==> src/rtl/spi_master_ctrl_if.sv <==
// Command-side handshake and SPI pad signals of the SPI initiator.
// master: the controller; slave: command logic plus the peripheral.
interface spi_master_ctrl_if #(
    parameter int DATA_W = 8
);
    logic              start;
    logic [DATA_W-1:0] tx_data;
    logic              busy;
    logic              done;
    logic [DATA_W-1:0] rx_data;
    logic              sclk;
    logic              mosi;
    logic              miso;
    logic              cs_n;

    modport master (
        input  start, tx_data, miso,
        output busy, done, rx_data, sclk, mosi, cs_n
    );

    modport slave (
        output start, tx_data, miso,
        input  busy, done, rx_data, sclk, mosi, cs_n
    );
endinterface

==> src/rtl/spi_master_ctrl.sv <==
// SPI mode-0 initiator, MSB first, full duplex.
// One DATA_W-bit word per accepted start; done pulses with rx_data.
module spi_master_ctrl #(
    parameter int DATA_W  = 8,
    parameter int CLK_DIV = 4
) (
    input  logic clk,
    input  logic rst_n,
    spi_master_ctrl_if.master bus
);
    localparam int DIV_W  = $clog2(CLK_DIV);
    localparam int EDGE_W = $clog2(2 * DATA_W + 1);
    localparam logic [DIV_W-1:0]  DIV_LAST  = DIV_W'(CLK_DIV - 1);
    localparam logic [EDGE_W-1:0] EDGE_LAST = EDGE_W'(2 * DATA_W);

    typedef enum logic [1:0] {
        IDLE,
        SETUP,
        XFER,
        HOLD
    } state_e;

    state_e              state_q, state_d;
    logic                cs_n_q, cs_n_d;
    logic                sclk_q, sclk_d;
    logic                mosi_q, mosi_d;
    logic                busy_q, busy_d;
    logic                done_q, done_d;
    logic [DATA_W-1:0]   rx_data_q, rx_data_d;
    logic [DATA_W-1:0]   tx_shift_q, tx_shift_d;
    logic [DATA_W-1:0]   rx_shift_q, rx_shift_d;
    logic [DIV_W-1:0]    div_cnt_q, div_cnt_d;
    logic [EDGE_W-1:0]   edge_cnt_q, edge_cnt_d;
    logic                div_tick;
    logic [EDGE_W-1:0]   edge_nxt;

    always_ff @(posedge clk or negedge rst_n) begin
        if (!rst_n) begin
            state_q    <= IDLE;
            cs_n_q     <= 1'b1;
            sclk_q     <= 1'b0;
            mosi_q     <= 1'b0;
            busy_q     <= 1'b0;
            done_q     <= 1'b0;
            rx_data_q  <= '0;
            tx_shift_q <= '0;
            rx_shift_q <= '0;
            div_cnt_q  <= '0;
            edge_cnt_q <= '0;
        end else begin
            state_q    <= state_d;
            cs_n_q     <= cs_n_d;
            sclk_q     <= sclk_d;
            mosi_q     <= mosi_d;
            busy_q     <= busy_d;
            done_q     <= done_d;
            rx_data_q  <= rx_data_d;
            tx_shift_q <= tx_shift_d;
            rx_shift_q <= rx_shift_d;
            div_cnt_q  <= div_cnt_d;
            edge_cnt_q <= edge_cnt_d;
        end
    end

    always_comb begin
        state_d    = state_q;
        cs_n_d     = cs_n_q;
        sclk_d     = sclk_q;
        mosi_d     = mosi_q;
        done_d     = 1'b0;
        rx_data_d  = rx_data_q;
        tx_shift_d = tx_shift_q;
        rx_shift_d = rx_shift_q;
        div_cnt_d  = div_cnt_q;
        edge_cnt_d = edge_cnt_q;
        div_tick   = (div_cnt_q == DIV_LAST);
        edge_nxt   = edge_cnt_q + 1'b1;

        unique case (state_q)
            IDLE: begin
                if (bus.start) begin
                    tx_shift_d = bus.tx_data;
                    cs_n_d     = 1'b0;
                    mosi_d     = bus.tx_data[DATA_W-1];
                    div_cnt_d  = '0;
                    edge_cnt_d = '0;
                    state_d    = SETUP;
                end
            end
            SETUP: begin
                if (div_tick) begin
                    div_cnt_d  = '0;
                    sclk_d     = 1'b1;
                    edge_cnt_d = EDGE_W'(1);
                    rx_shift_d = {rx_shift_q[DATA_W-2:0], bus.miso};
                    state_d    = XFER;
                end else begin
                    div_cnt_d = div_cnt_q + 1'b1;
                end
            end
            XFER: begin
                if (div_tick) begin
                    div_cnt_d  = '0;
                    edge_cnt_d = edge_nxt;
                    // odd edge numbers are sclk rises
                    if (edge_nxt[0]) begin
                        sclk_d     = 1'b1;
                        rx_shift_d = {rx_shift_q[DATA_W-2:0], bus.miso};
                    end else begin
                        sclk_d = 1'b0;
                        if (edge_nxt == EDGE_LAST) begin
                            state_d = HOLD;
                        end else begin
                            tx_shift_d = tx_shift_q << 1;
                            mosi_d     = tx_shift_q[DATA_W-2];
                        end
                    end
                end else begin
                    div_cnt_d = div_cnt_q + 1'b1;
                end
            end
            HOLD: begin
                if (div_tick) begin
                    div_cnt_d  = '0;
                    edge_cnt_d = '0;
                    cs_n_d     = 1'b1;
                    mosi_d     = 1'b0;
                    rx_data_d  = rx_shift_q;
                    done_d     = 1'b1;
                    state_d    = IDLE;
                end else begin
                    div_cnt_d = div_cnt_q + 1'b1;
                end
            end
            default: state_d = IDLE;
        endcase

        busy_d = (state_d != IDLE);
    end

    assign bus.busy    = busy_q;
    assign bus.done    = done_q;
    assign bus.rx_data = rx_data_q;
    assign bus.sclk    = sclk_q;
    assign bus.mosi    = mosi_q;
    assign bus.cs_n    = cs_n_q;
endmodule
==> src/flat_wrapper.sv <==
// flat-port wrapper written by rule: the top's interface ports become plain ports
module spi_master_ctrl_flat 
#(
    parameter int DATA_W  = 8,
    parameter int CLK_DIV = 4
)
  (clk, rst_n, bus_start, bus_tx_data, bus_miso, bus_busy, bus_done, bus_rx_data, bus_sclk, bus_mosi, bus_cs_n);
  spi_master_ctrl_if #(.DATA_W(DATA_W)) bus_i ();
  input  logic clk;
  input  logic rst_n;
  input wire logic [$bits(bus_i.start)-1:0] bus_start;
  input wire logic [$bits(bus_i.tx_data)-1:0] bus_tx_data;
  input wire logic [$bits(bus_i.miso)-1:0] bus_miso;
  output wire logic [$bits(bus_i.busy)-1:0] bus_busy;
  output wire logic [$bits(bus_i.done)-1:0] bus_done;
  output wire logic [$bits(bus_i.rx_data)-1:0] bus_rx_data;
  output wire logic [$bits(bus_i.sclk)-1:0] bus_sclk;
  output wire logic [$bits(bus_i.mosi)-1:0] bus_mosi;
  output wire logic [$bits(bus_i.cs_n)-1:0] bus_cs_n;
  assign bus_i.start = bus_start;
  assign bus_i.tx_data = bus_tx_data;
  assign bus_i.miso = bus_miso;
  assign bus_busy = bus_i.busy;
  assign bus_done = bus_i.done;
  assign bus_rx_data = bus_i.rx_data;
  assign bus_sclk = bus_i.sclk;
  assign bus_mosi = bus_i.mosi;
  assign bus_cs_n = bus_i.cs_n;
  spi_master_ctrl #(.DATA_W(DATA_W), .CLK_DIV(CLK_DIV)) u_core (.clk(clk), .rst_n(rst_n), .bus(bus_i));
endmodule
==> config.mk <==
export PLATFORM = ihp-sg13g2
export DESIGN_NAME = spi_master_ctrl_flat
export DESIGN_NICKNAME = d
export VERILOG_FILES = /design/src/rtl/spi_master_ctrl_if.sv /design/src/rtl/spi_master_ctrl.sv /design/src/flat_wrapper.sv
export SDC_FILE = /design/constraint.sdc
export NUM_CORES = 1
export LEC_CHECK = 0
export BUFFER_PORTS_ARGS = -buffer_cell sg13g2_buf_1
export CAP_MARGIN = 20
export CELL_PAD_IN_SITES_DETAIL_PLACEMENT = 0
export CELL_PAD_IN_SITES_GLOBAL_PLACEMENT = 1
export CORE_ASPECT_RATIO = 0.6
export CORE_UTILIZATION = 42
export DETAILED_ROUTE_END_ITERATION = 10
export PLACE_DENSITY = 0.79
export SLEW_MARGIN = 20
export SYNTH_ARGS = -nofsm -noshare
export SYNTH_HDL_FRONTEND = slang
export SYNTH_SLANG_ARGS = --single-unit
==> constraint.sdc <==
create_clock -name clk -period 1.05 [get_ports clk]
set_input_delay 0.0525 -clock clk [delete_from_list [all_inputs] [get_ports clk]]
set_output_delay 0.0525 -clock clk [all_outputs]
set_load 0.02 [all_outputs]
==> ihp-sg13g2_excerpts/config.mk <==
# From ihp-sg13g2/config.mk (excerpt)
# A value set with ?= is a default, which the design's own settings replace.
export DONT_USE_CELLS += \
sg13g2_lgcp_1 \
sg13g2_sighold \
sg13g2_slgcp_1 \
sg13g2_dfrbp_2
export IO_PLACER_V ?= Metal2
export IO_PLACER_H ?= Metal3
export CORE_MARGIN ?= 17.5
export PLACE_DENSITY ?= 0.65
export MIN_ROUTING_LAYER    ?= Metal2
export MAX_ROUTING_LAYER    ?= Metal5
==> ihp-sg13g2_excerpts/tech.lef <==
# From ihp-sg13g2/lef/sg13g2_tech.lef (excerpt)
LAYER Metal2
  TYPE ROUTING ;
  DIRECTION VERTICAL ;
  PITCH 0.48 ;
  WIDTH 0.20 ;
END Metal2
LAYER Metal3
  TYPE ROUTING ;
  DIRECTION HORIZONTAL ;
  PITCH 0.42 ;
  WIDTH 0.20 ;
END Metal3
LAYER Metal4
  TYPE ROUTING ;
  DIRECTION VERTICAL ;
  PITCH 0.48 ;
  WIDTH 0.20 ;
END Metal4
LAYER Metal5
  TYPE ROUTING ;
  DIRECTION HORIZONTAL ;
  PITCH 0.42 ;
  WIDTH 0.20 ;
END Metal5
# From ihp-sg13g2/lef/sg13g2_stdcell.lef (excerpt)
SITE CoreSite
  CLASS CORE ;
  SIZE 0.48 BY 3.78 ;
END CoreSite
==> ihp-sg13g2_excerpts/setRC.tcl <==
# From ihp-sg13g2/setRC.tcl (excerpt)
# Resistance in kohm and capacitance in pF, per um of wire. Final timing uses extracted values instead.
set_layer_rc -layer Metal2 -resistance 2.53519E-03 -capacitance 1.69121E-04
set_layer_rc -layer Metal3 -resistance 1.54329E-03 -capacitance 1.82832E-04
set_layer_rc -layer Metal4 -resistance 6.31424E-04 -capacitance 1.66454E-04
set_layer_rc -layer Metal5 -resistance 6.84051E-04 -capacitance 8.57431E-05
set_wire_rc -signal -resistance 2.07259E-03 -capacitance 1.73072E-04
set_wire_rc -clock -resistance 2.48603E-03 -capacitance 1.44812E-04
==> ihp-sg13g2_excerpts/cells.lib <==
/* Parts of the Liberty data used for synthesis and timing (excerpt, values as in the source).
   Cells: for some kinds of gate, the type with the most instances after synthesis (run 1). It also
   covers part of the worst setup path after synthesis (run 1). Some of that path's arcs have their
   delay table, in full. The other tables are samples, cut to their first index points. Other cells,
   attributes and tables are omitted. */
/* ihp-sg13g2/lib/sg13g2_stdcell_typ_1p20V_25C.lib */
library (sg13g2_stdcell_typ_1p20V_25C) {
  delay_model : table_lookup;
  capacitive_load_unit (1,pf);
  leakage_power_unit : "1pW";
  time_unit : "1ns";
  voltage_unit : "1V";
  nom_temperature : 25;
  nom_voltage : 1.2;
  operating_conditions (sg13g2_stdcell_typ_1p20V_25C) {
    process : 1;
    temperature : 25;
    voltage : 1.2;
  }
  lu_table_template (TIMING_DELAY_7x7ds1) {
    variable_1 : input_net_transition;
    variable_2 : total_output_net_capacitance;
  }
  power_lut_template (passive_POWER_7x1ds1) {
    variable_1 : input_transition_time;
  }
  cell (sg13g2_buf_8) {
    area : 23.5872;
    pin (X) {
      direction : "output";
      function : "A";
      timing () {
        related_pin : "A";
        timing_sense : positive_unate;
        timing_type : combinational;
        cell_rise (TIMING_DELAY_7x7ds1) {
          index_1 ("0.0186, 0.0966, 0.174, 0.3294, 0.6408, 1.263, 2.5074");
          index_2 ("0.001, 0.1872, 0.312, 0.5184, 0.864, 1.44, 2.4");
          values ( \
            "0.0558704, 0.128711, 0.172578, 0.244419, 0.365035, 0.565099, 0.898737", \
            "0.0936785, 0.167695, 0.211413, 0.283443, 0.403843, 0.604508, 0.938082", \
            "0.118276, 0.194256, 0.23788, 0.309986, 0.430223, 0.630608, 0.964049", \
            "0.153844, 0.234287, 0.277558, 0.348997, 0.468887, 0.668695, 1.00243", \
            "0.202884, 0.292883, 0.335451, 0.406911, 0.526009, 0.725633, 1.05896", \
            "0.269509, 0.377137, 0.419155, 0.489546, 0.608051, 0.806617, 1.13888", \
            "0.359444, 0.487487, 0.536873, 0.606497, 0.725066, 0.923544, 1.25452" \
          );
        }
      }
    }
    pin (A) {
      direction : "input";
      capacitance : 0.00856578;
    }
  }
  cell (sg13g2_dfrbpq_1) {
    area : 48.9888;
    cell_leakage_power : 510.516;
    pin (Q) {
      direction : "output";
      function : "IQ";
      timing () {
        related_pin : "CLK";
        timing_sense : non_unate;
        timing_type : rising_edge;
        cell_rise (TIMING_DELAY_7x7ds1) {
          index_1 ("0.0186, 0.0966, 0.174, 0.3294, 0.6408, 1.263, 2.5074");
          index_2 ("0.001, 0.0234, 0.039, 0.0648, 0.108, 0.18, 0.3");
          values ( \
            "0.156312, 0.221556, 0.264872, 0.336742, 0.456284, 0.655461, 0.98727", \
            "0.193883, 0.259702, 0.303134, 0.374646, 0.494267, 0.693571, 1.02603", \
            "0.219552, 0.28525, 0.328671, 0.400172, 0.519756, 0.718981, 1.05283", \
            "0.258003, 0.323679, 0.367198, 0.438686, 0.558207, 0.75734, 1.0894", \
            "0.313349, 0.378983, 0.422406, 0.494019, 0.613563, 0.812697, 1.14462", \
            "0.389671, 0.455303, 0.498808, 0.570266, 0.689911, 0.889149, 1.22102", \
            "0.492522, 0.55849, 0.601935, 0.673454, 0.793027, 0.992345, 1.32417" \
          );
        }
      }
    }
    pin (CLK) {
      direction : "input";
      capacitance : 0.00276968;
      internal_power () {
        rise_power (passive_POWER_7x1ds1) {
          index_1 ("0.0186, 0.0966, 0.174");
          values ( \
            "0.0110468, 0.0106605, 0.0106869" \
          );
        }
      }
    }
    pin (D) {
      direction : "input";
      capacitance : 0.00141962;
    }
    pin (RESET_B) {
      direction : "input";
      capacitance : 0.00508666;
    }
    ff (IQ,IQN) {
      clear : "RESET_B'";
      clocked_on : "CLK";
      next_state : "D";
    }
  }
  cell (sg13g2_mux2_1) {
    area : 18.144;
    cell_leakage_power : 246.339;
    pin (X) {
      direction : "output";
      function : "(!S*A0)+(S*A1)";
    }
    pin (A0) {
      direction : "input";
      capacitance : 0.00278055;
    }
    pin (A1) {
      direction : "input";
      capacitance : 0.00288461;
    }
    pin (S) {
      direction : "input";
      capacitance : 0.00505031;
    }
  }
  cell (sg13g2_o21ai_1) {
    area : 9.072;
    cell_leakage_power : 126.64;
    pin (Y) {
      direction : "output";
      function : "!((A1+A2)*B1)";
    }
    pin (A1) {
      direction : "input";
      capacitance : 0.00337155;
    }
    pin (A2) {
      direction : "input";
      capacitance : 0.0033406;
    }
    pin (B1) {
      direction : "input";
      capacitance : 0.00320963;
    }
  }
}
; ---- Yosys cells after proc, flatten, opt, wreduce, memory -nomap -nowiden
; Cells that the tools add are included.
[totals]
ff_bits = 37
in_bits = 12
output_inout_bits = 13
word_cells = 77
[classes]
add_sub_neg = 2
eq_ne = 12
mux = 38
n_reduce_logical = 14
[ops]
columns = op, count
row1 = $mux W7, 4
row2 = $mux W8, 3
row3 = $mux W5, 4
row4 = $pmux W5 S4, 1
row5 = $mux W2, 8
row6 = $pmux W8 S2, 1
row7 = $pmux W7 S2, 1
row8 = $mux W1, 11
row9 = $ne A2 B1 Y1 const B, 4
row10 = $pmux W2 S4, 1
row11 = $reduce_and A4 Y1, 2
row12 = $reduce_bool A2 Y1, 4
row13 = $eq A2 B2 Y1 const B, 3
row14 = $ne A2 B2 Y1 const B, 3
row15 = $reduce_and A3 Y1, 2
row16 = $reduce_and A6 Y1, 1
row17 = $add A5 B1 Y5 const B, 1
row18 = $eq A5 B5 Y1 const B, 1
row19 = $reduce_and A5 Y1, 1
row20 = $pmux W1 S2, 2
row21 = $pmux W2 S2, 1
row22 = $pmux W1 S3, 1
row23 = $reduce_bool A3 Y1, 1
row24 = $reduce_or A3 Y1, 1
row25 = other kinds (4), 4

; ---- Longest topological paths before layout
; Gate-level depths: netlist (run 1).
[depth]
ltp_word = 7
mapped_depth = 7
mapped_depth_nobuf = 4

; ---- Least setup slack after synthesis (run 1)
; No wires, ideal clock.
[synth_path]
kind = reg2reg
from = register u_core.edge_cnt_q[0]
to = register u_core.tx_shift_q[6]
setup_time_ns = 0.122
arrival_ns = 0.911
t_required_ns = 0.928
setup_slack_ns = 0.017
path_stages_with_launch = 7
n_path_buf = 2
period_less_slack_ns = 1.033
cell_sequence = dfrbpq_1 > buf_8 > nand4_1 > nor3_2 > or3_1 > buf_8 > mux2_1
[synth_via]
elab_chain_cells = 4
elab_cells_between_ends = 5
classes_between = add/sub (1) / eq/ne (3) / reduce/logical (1)
[synth_rtl]
columns = element, line
row1 = "start, declared", spi_master_ctrl.sv:33  ; logic [EDGE_W-1:0] edge_cnt_q, edge_cnt_d;
row2 = "start signal, assigned", spi_master_ctrl.sv:61  ; edge_cnt_q <= edge_cnt_d;
row3 = $add A5 B1 Y5 (*), spi_master_ctrl.sv:77  ; edge_nxt = edge_cnt_q + 1'b1;
row4 = $eq A5 B5 Y1, spi_master_ctrl.sv:111  ; if (edge_nxt == EDGE_LAST) begin
row5 = $ne A2 B2 Y1 (no line), -
row6 = $reduce_and A5 Y1 (no line) (*), -
row7 = "end signal, assigned", spi_master_ctrl.sv:58  ; tx_shift_q <= tx_shift_d;
row8 = "end, declared", spi_master_ctrl.sv:30  ; logic [DATA_W-1:0] tx_shift_q, tx_shift_d;
; Every way passes the cells marked *; elsewhere a longest branch is shown, timed or not.
; A chain may end at the register's enable or synchronous reset.

; ---- Worst setup path in the final report (run 1)
[layout_path]
from = register u_core.state_q[0]
to = register u_core.edge_cnt_q[3]
[layout_via]
elab_chain_cells = 3
elab_cells_between_ends = 10
classes_between = eq/ne (7) / mux (1) / reduce/logical (2)
[layout_rtl]
columns = element, line
row1 = "start, declared", spi_master_ctrl.sv:23  ; state_e state_q, state_d;
row2 = "start signal, assigned", spi_master_ctrl.sv:51  ; state_q <= state_d;
row3 = $eq A2 B1 Y1 (tied with other cells), spi_master_ctrl.sv:79  ; unique case (state_q)
row4 = $ne A2 B1 Y1 (no line) or $ne A2 B2 Y1 (tied branches), -
row5 = $reduce_and A4 Y1 (no line), -
; Several ways; a longest one is shown, not always the timed one.

; ---- Use of the excerpt's cells after synthesis (run 1)
[synth_cells_by_type]
columns = lib_cell, count, total_area_um2
row1 = dfrbpq_1, 37, 1812.6
row2 = mux2_1, 29, 526.2
row3 = o21ai_1, 9, 81.6
row4 = buf_8, 3, 70.8
row5 = other types (24), 61, 573.2
row6 = total, 139, 3064.4

; ---- Cell delays on the worst setup path before layout (run 1)
; No wires, ideal clock.
[synth_path_start]
kind = reg2reg
launch_clock_arrival_ns = 0.0000
[synth_path_arcs]
columns = lib_cell, pins, edges, input_transition_ns, fanout, output_load_pF, arc_delay_ns, t_out_ns
row1 = dfrbpq_1, CLK to Q, rise to rise, 0.0000, 1, 0.0087, 0.1698, 0.1698
row2 = buf_8, A to X, rise to rise, 0.0467, 10, 0.0291, 0.0806, 0.2503
row3 = nand4_1, A to Y, rise to fall, 0.0292, 3, 0.0116, 0.1462, 0.3965
row4 = nor3_2, B to Y, fall to rise, 0.1654, 4, 0.0117, 0.1536, 0.5501
row5 = or3_1, B to X, rise to rise, 0.1226, 1, 0.0087, 0.1328, 0.6829
row6 = buf_8, A to X, rise to rise, 0.0487, 7, 0.0334, 0.0832, 0.7661
row7 = mux2_1, S to X, rise to fall, 0.0313, 1, 0.0014, 0.1453, 0.9114
[synth_path_end]
arrival_ns = 0.9114
t_required_ns = 0.9283
setup_slack_ns = 0.0168

==> results of run 1 <==
-- worst min path at each step --
stage | from | to | slack [ns] | cells after the start
floorplan | rst_n | u_core.bus.busy$_DFF_PN0_ | 0.15 | 0
global placement | bus_miso | u_core.rx_shift_q[0]$_DFFE_PN0P_ | 0.25 | 2
detailed placement | bus_miso | u_core.rx_shift_q[0]$_DFFE_PN0P_ | 0.25 | 2
CTS | bus_miso | u_core.rx_shift_q[0]$_DFFE_PN0P_ | 0.003 | 2
global route | rst_n | u_core.bus.busy$_DFF_PN0_ | 0.07 | 1
finish | bus_tx_data[0] | u_core.tx_shift_q[0]$_DFFE_PN0P_ | 0.06 | 3
-- metrics by stage --
stage | instances | hold WS (ns) | power, mW
floorplan | 139 | 0.150 | 3.94
global placement | 185 | 0.249 | 4.28
detailed placement | 185 | 0.249 | 4.34
CTS | 197 | 0.00298 | 4.99
global route | 199 | 0.0688 | 5.25
finish | 199 | 0.0645 | 4.96
-- per-layer routing --
layer	up-vias	wire length [um]
Metal5	-	0
Metal4	0	34
Metal3	6	2460
Metal2	533	2590
Metal1	636	-
-- cell usage in the layout (no fill, tap or decap) --
master / instances
buf_1: 51
dfrbpq_1: 36
mux2_1: 29
inv_1: 10
nand2_1: 9
o21ai_1: 9
buf_4: 9
a21oi_1: 7
nand3_1: 6
nor2_1: 4
a22oi_1: 4
and3_1: 2
xnor2_1: 2
nor2b_1: 2
or3_2: 2
buf_8: 2
buf_2: 2
and2_1: 1
nand4_1: 1
a221oi_1: 1
or2_1: 1
nor2_2: 1
nand2b_2: 1
nor3_2: 1
or2_2: 1
or4_1: 1
nand2b_1: 1
a21o_1: 1
dlygate4sd3_1: 1
dfrbpq_2: 1
-- sequential cells by signal, indices dropped and copies added, names as in the netlist, 2 cells and up --
register            flops
u_core.bus.rx_data      8
u_core.rx_shift_q       8
u_core.div_cnt_q        2
u_core.tx_shift_q       7
u_core.state_q          2
u_core.edge_cnt_q       5
-- area by class of cell --
| type | count | area [um^2] | area share (%) |
|---|---|---|---|
| inverters | 7 | 38.1 | 1.07 |
| flip-flops and latches | 37 | 1810 | 51.1 |
| multi-input cells | 87 | 1100 | 30.9 |
| clock inverters | 3 | 16.3 | 0.460 |
| clock buffers | 9 | 131 | 3.68 |
| repair buffers | 56 | 452 | 12.7 |
-- repair_timing --
item | 4_1_cts | 5_1_grt
gates resized for setup | 0 | 3
endpoints found under the setup margin | 0 | 23
setup buffers | 0 | 1
endpoints found under the hold margin | 0 | 1
hold buffers | 0 | 1
-- worst max-delay path, delay by kind of cell (launching register included) --
family / cells / cell delay, ns
mux: 1 / 0.22
simple gates: 3 / 0.33
buf+inv: 1 / 0.13
flops: 1 / 0.19
-- power breakdown --
group / total, mW / switching [mW] / internal (mW)
combinational: 1.41 / 0.687 / 0.720
clock: 0.639 / 0.317 / 0.322
sequential: 2.91 / 0.208 / 2.70
-- kinds of logic (layout without fill, tap and decap cells) --
family / after synthesis / in the layout / share of synthesized area (%)
flops: 37 / 37 / 59.2
xor+xnor: 2 / 2 / 0.947
mux: 29 / 29 / 17.2
buf+inv: 15 / 75 / 5.27
compound gates: 22 / 22 / 7.04
simple gates: 34 / 34 / 10.4
==> flow_summary.yaml, run 1 <==
clocking:
  cts-root-buf: "buf_4"
  cts_buffer_depth: 2
  cts_tree: "built"
  clk_latency_ns: 0.22
  htreeDepth: 3
  tritoncts_num_sinks: 37
  cts_buffers: 9
  clk_pin_slew_ns: 0.04
worst_setup_path:
  crit_path_start: "u_core.state_q[0]$_DFF_PN0_"
  cp_max_fo: 6
  worst_path_largest_cell_delay_ns: 0.22
  crit_path_start_kind: "register"
  crit_end: "u_core.edge_cnt_q[3]$_DFFE_PN0P_"
  crit_type: "reg2reg"
  rr_worst_depth: 5
  r2r-end: "u_core.edge_cnt_q[3]$_DFFE_PN0P_"
  arrival_ns: 1.10
  cp-end-kind: "register"
  r2r-start: "u_core.state_q[0]$_DFF_PN0_"
  cp_slowest_cell: "mux2_1"
  worstPathCellList: "buf_1, or2_1, mux2_1, or4_1, nand3_1"
  cp.required_ns: 1.15
  r2r_setup_slack_ns: 0.06
placement:
  placed_cell_area_mm2: 0.00337
  pre_cts_ws_ns: 0.0227
  io_buffers: 24
  globalplace.congestion: 0.469
  dp_hpwl_um: 3910
timing:
  tns_ns: 0
  finalSetupViolations: 0
  finalWorstSetupSlack_ns: 0.0583
  layout_worst_path_cycle_share_pct: 94.4
  drv_slew: 0
  drv_fanout: 0
  report.final.hold_viol_count: 0
  tightest_slew_ns: 0.226
  fmax_ghz: 1.01
  fin_skew_ns: 0.00398
  max_slew_margin_pct: 91.0
  period_needed_ns: 0.992
grt:
  grt_busiest_layer: "Metal2"
  grt_use_metal3_pct: 9.06
  use_metal2_pct: 12.1
  grt.overflow.total: 0
  grt_first_pass_wirelength_um: 8450
  grt_use_total_pct: 5.21
  antenna_found_initial: 0
  metal4_usage_pct: 0
  grt_max_degree: 9
  grt_pass1_vias: 1335
yosys:
  synth.area.top_cells: "dfrbpq_1, mux2_1, o21ai_1, buf_8, nand2_1"
  synth_most_common_cell: "dfrbpq_1"
  yosysUniqueCellTypes: 28
  synth_top_area_share_pct: 59.2
  yosysTopAreaCell: "dfrbpq_1"
  yosys-top-cells-count: "dfrbpq_1, mux2_1, nand2_1, o21ai_1"
  ys_seq_elements: 37
  syn-mean-instance-area_um2: 22.0
  yosysWarnings: 1
  syn-cell-area_mm2: 0.00306
  ys_seq_area_share_pct: 59.2
  ys.flop_type: "dfrbpq_1"
  netlist_instances: 139
  syn-num-nets: 151
flow_run:
  drv_cap: 0
die:
  n_tap_cell: 0
  io_pins: 25
  dieHeight_um: 101
  start_util_pct: 43.4
  die_area_mm2: 0.0147
  die_width_um: 145
  core_mm2: 0.00706
  row_count: 17
finish:
  area_growth_pct: 15.8
  n_fill_cell: 399
  n_antenna_cell: 0
  final_area_mm2: 0.00355
  utilization_pct: 50.2
  drive_gt1_share_pct: 10.1
  nets: 210
status:
  status: "complete, no violations"
route:
  drc: 0
  ant_nets: 0
  routed_via_density: 5.90
  routed_wl_um: 5090
  wl_per_cell_um: 25.6
  num_vias: 1175
  drt-initial-drc-count: 80
  firstDrtPassIters: 4
power:
  p_per_area_mw_per_mm2: 1400
  p_leak_nw: 239
  vdd_drop_max_v: 0.00943
hold_path:
  hp-class: "in2reg"
No activity file was read; power rests on OpenSTA's default activity.
==> run 2, diff against run 1 <==
- PLACE_DENSITY: 0.79 -> not set
- PLACE_DENSITY_LB_ADDON: not set -> 0.1
==> run 2 against run 1 <==
Net effect: worst setup slack better by 0.0076 ns; fmax rose by 0.77%; register-to-register slack barely moved; sequential share of layout area about the same; design area increased by 0.10%; worst hold slack got worse by 0.044 ns; combinational power fell by 4%; clock skew up 0.0039 ns; die area unchanged; total power down 0.39%; largest cell class unchanged.
==> flow_summary.yaml, run 2 (synthesis results as in run 1) <==
timing:
  tightest_slew_ns: 0.207
  fmax_ghz: 1.02
  fin_hold_ws_ns: 0.0204
  period_needed_ns: 0.984
  rsz0062_at_grt: "yes"
  finalWorstSetupSlack_ns: 0.0659
  drv_slew: 0
  fin_skew_ns: 0.00791
  finalSetupViolations: 0
  max_slew_margin_pct: 91.7
  drv_fanout: 0
  report.final.hold_viol_count: 0
  layout_worst_path_cycle_share_pct: 93.7
route:
  wl_metal3_um: 2340
  routed_via_density: 5.81
  wl_metal4_um: 31
  metal2Wirelength_um: 2410
  ant_nets: 0
  drc: 0
  num_vias: 1156
  routed_wl_um: 4790
  drt-initial-drc-count: 36
  wl_per_cell_um: 24.1
  firstDrtPassIters: 4
worst_setup_path:
  cp.required_ns: 1.16
  worstPathCellList: "buf_1, or2_1, mux2_2, or4_1, nand3_1"
  r2r_setup_slack_ns: 0.07
  cp-end-kind: "register"
  cp_slowest_cell: "mux2_2"
  rr_worst_depth: 5
  crit_path_start: "u_core.state_q[0]$_DFF_PN0_"
  cp_max_fo: 6
  crit_type: "reg2reg"
  crit_end: "u_core.edge_cnt_q[3]$_DFFE_PN0P_"
  r2r-start: "u_core.state_q[0]$_DFF_PN0_"
  worst_path_largest_cell_delay_ns: 0.23
  crit_path_start_kind: "register"
  arrival_ns: 1.09
  r2r-end: "u_core.edge_cnt_q[3]$_DFFE_PN0P_"
finish:
  area_growth_pct: 15.9
  nets: 210
  n_antenna_cell: 0
  n_fill_cell: 407
  drive_gt1_share_pct: 14.6
  layout_common_cells: "buf_1, dfrbpq_1, mux2_1"
  final_common_cell: "buf_1"
grt:
  grt_busiest_layer: "Metal2"
  grt_pass1_vias: 1274
  grt_use_total_pct: 4.99
  grt_first_pass_wirelength_um: 8040
  metal4_usage_pct: 0
  grt.overflow.total: 0
  use_metal2_pct: 11.7
  grt_use_metal3_pct: 8.63
  grt_max_degree: 9
  antenna_found_initial: 0
placement:
  io_buffers: 24
  dp_hpwl_um: 3690
  globalplace.congestion: 0.467
  pre_cts_ws_ns: -0.0543
die:
  io_pins: 25
  start_util_pct: 43.4
  core_mm2: 0.00706
  die_width_um: 145
  n_tap_cell: 0
  dieHeight_um: 101
  row_count: 17
  die_area_mm2: 0.0147
status:
  status: "complete, no violations"
clocking:
  cts_buffers: 9
  cts-root-buf: "buf_4"
  clk_latency_ns: 0.23
  cts_tree: "built"
  tritoncts_num_sinks: 37
  cts_buffer_depth: 2
  clk_pin_slew_ns: 0.05
  hold_buffers: 0
  htreeDepth: 3
power:
  p_per_area_mw_per_mm2: 1390
  seqPwrFrac_pct: 59.4
  combPwrFrac_pct: 27.6
  vdd_drop_max_v: 0.0104
  p_clk_share_pct: 13.0
  p_switching_mw: 1.18
  p_int_mw: 3.75
  switching_share_pct: 24.0
  p_leak_nw: 238
  power_mw: 4.94
hold_path:
  hp-class: "in2reg"
flow_run:
  drv_cap: 0
[run 2: cell types whose count changed in the layout (fill, tap and decap cells not counted), sizes merged]
cell         previous run  this run
dlygate4sd3             1         0
buf                    64        65
[run 2: final cells by class]
| class | count | area, um^2 | share of cell area, % |
|---|---|---|---|
| Timing Repair Buffer | 56 | 448 | 12.6 |
| Clock inverter | 3 | 16.3 | 0.460 |
| Multi-Input combinational cell | 87 | 1100 | 31.0 |
| Sequential cell | 37 | 1820 | 51.2 |
| Inverter | 7 | 38.1 | 1.07 |
| Clock buffer | 9 | 131 | 3.68 |
[run 2: per-layer routing]
| layer | vias to the layer above | part of all wire [%] |
|---|---|---|
| Metal5 | - | 0 |
| Metal4 | 0 | 0.65 |
| Metal3 | 10 | 49 |
| Metal2 | 510 | 50 |
| Metal1 | 636 | - |
[run 2: timing repair]
action	CTS	global route
pin swaps	0	6
setup buffers	0	6
endpoints found under the setup margin	7	25
gates resized for setup	1	8
cloned	0	0
[run 2: power by group through the flow]
stage,Sequential (mW),Combinational [mW],Clock (mW)
global route,2.99,1.53,0.719
finish,2.93,1.36,0.642
CTS,2.93,1.34,0.663
detailed placement,2.95,1.33,0
floorplan,2.98,0.958,0
global placement,2.94,1.31,0
[run 2: critical path: cells and delay by family (launching register included)]
family / cells / cell delay, ns
buffers and inverters: 1 / 0.10
flip-flops: 1 / 0.20
multiplexers: 1 / 0.23
AND/OR/NAND/NOR: 3 / 0.34
[run 2: worst min path at each step]
stage / from / endpoint / slack [ns] / cells after the start
2_1_floorplan: rst_n / u_core.bus.busy$_DFF_PN0_ / 0.15 / 0
3_3_place_gp: bus_miso / u_core.rx_shift_q[0]$_DFFE_PN0P_ / 0.24 / 2
3_5_place_dp: bus_miso / u_core.rx_shift_q[0]$_DFFE_PN0P_ / 0.25 / 2
4_1_cts: bus_miso / u_core.rx_shift_q[0]$_DFFE_PN0P_ / 0.01 / 2
5_1_grt: bus_miso / u_core.rx_shift_q[0]$_DFFE_PN0P_ / 0.003 / 2
6_report: bus_miso / u_core.rx_shift_q[0]$_DFFE_PN0P_ / 0.02 / 2
[run 2: per-stage QoR]
step | util [%] | TNS (ns) | instances | area, um^2
global placement | 47.3 | -0.191 | 181 | 3340
detailed placement | 47.3 | -0.293 | 181 | 3340
floorplan | - | 0 | 139 | 3060
global route | 50.3 | -0.00150 | 199 | 3550
CTS | 49.4 | 0 | 193 | 3490
finish | 50.3 | 0 | 199 | 3550
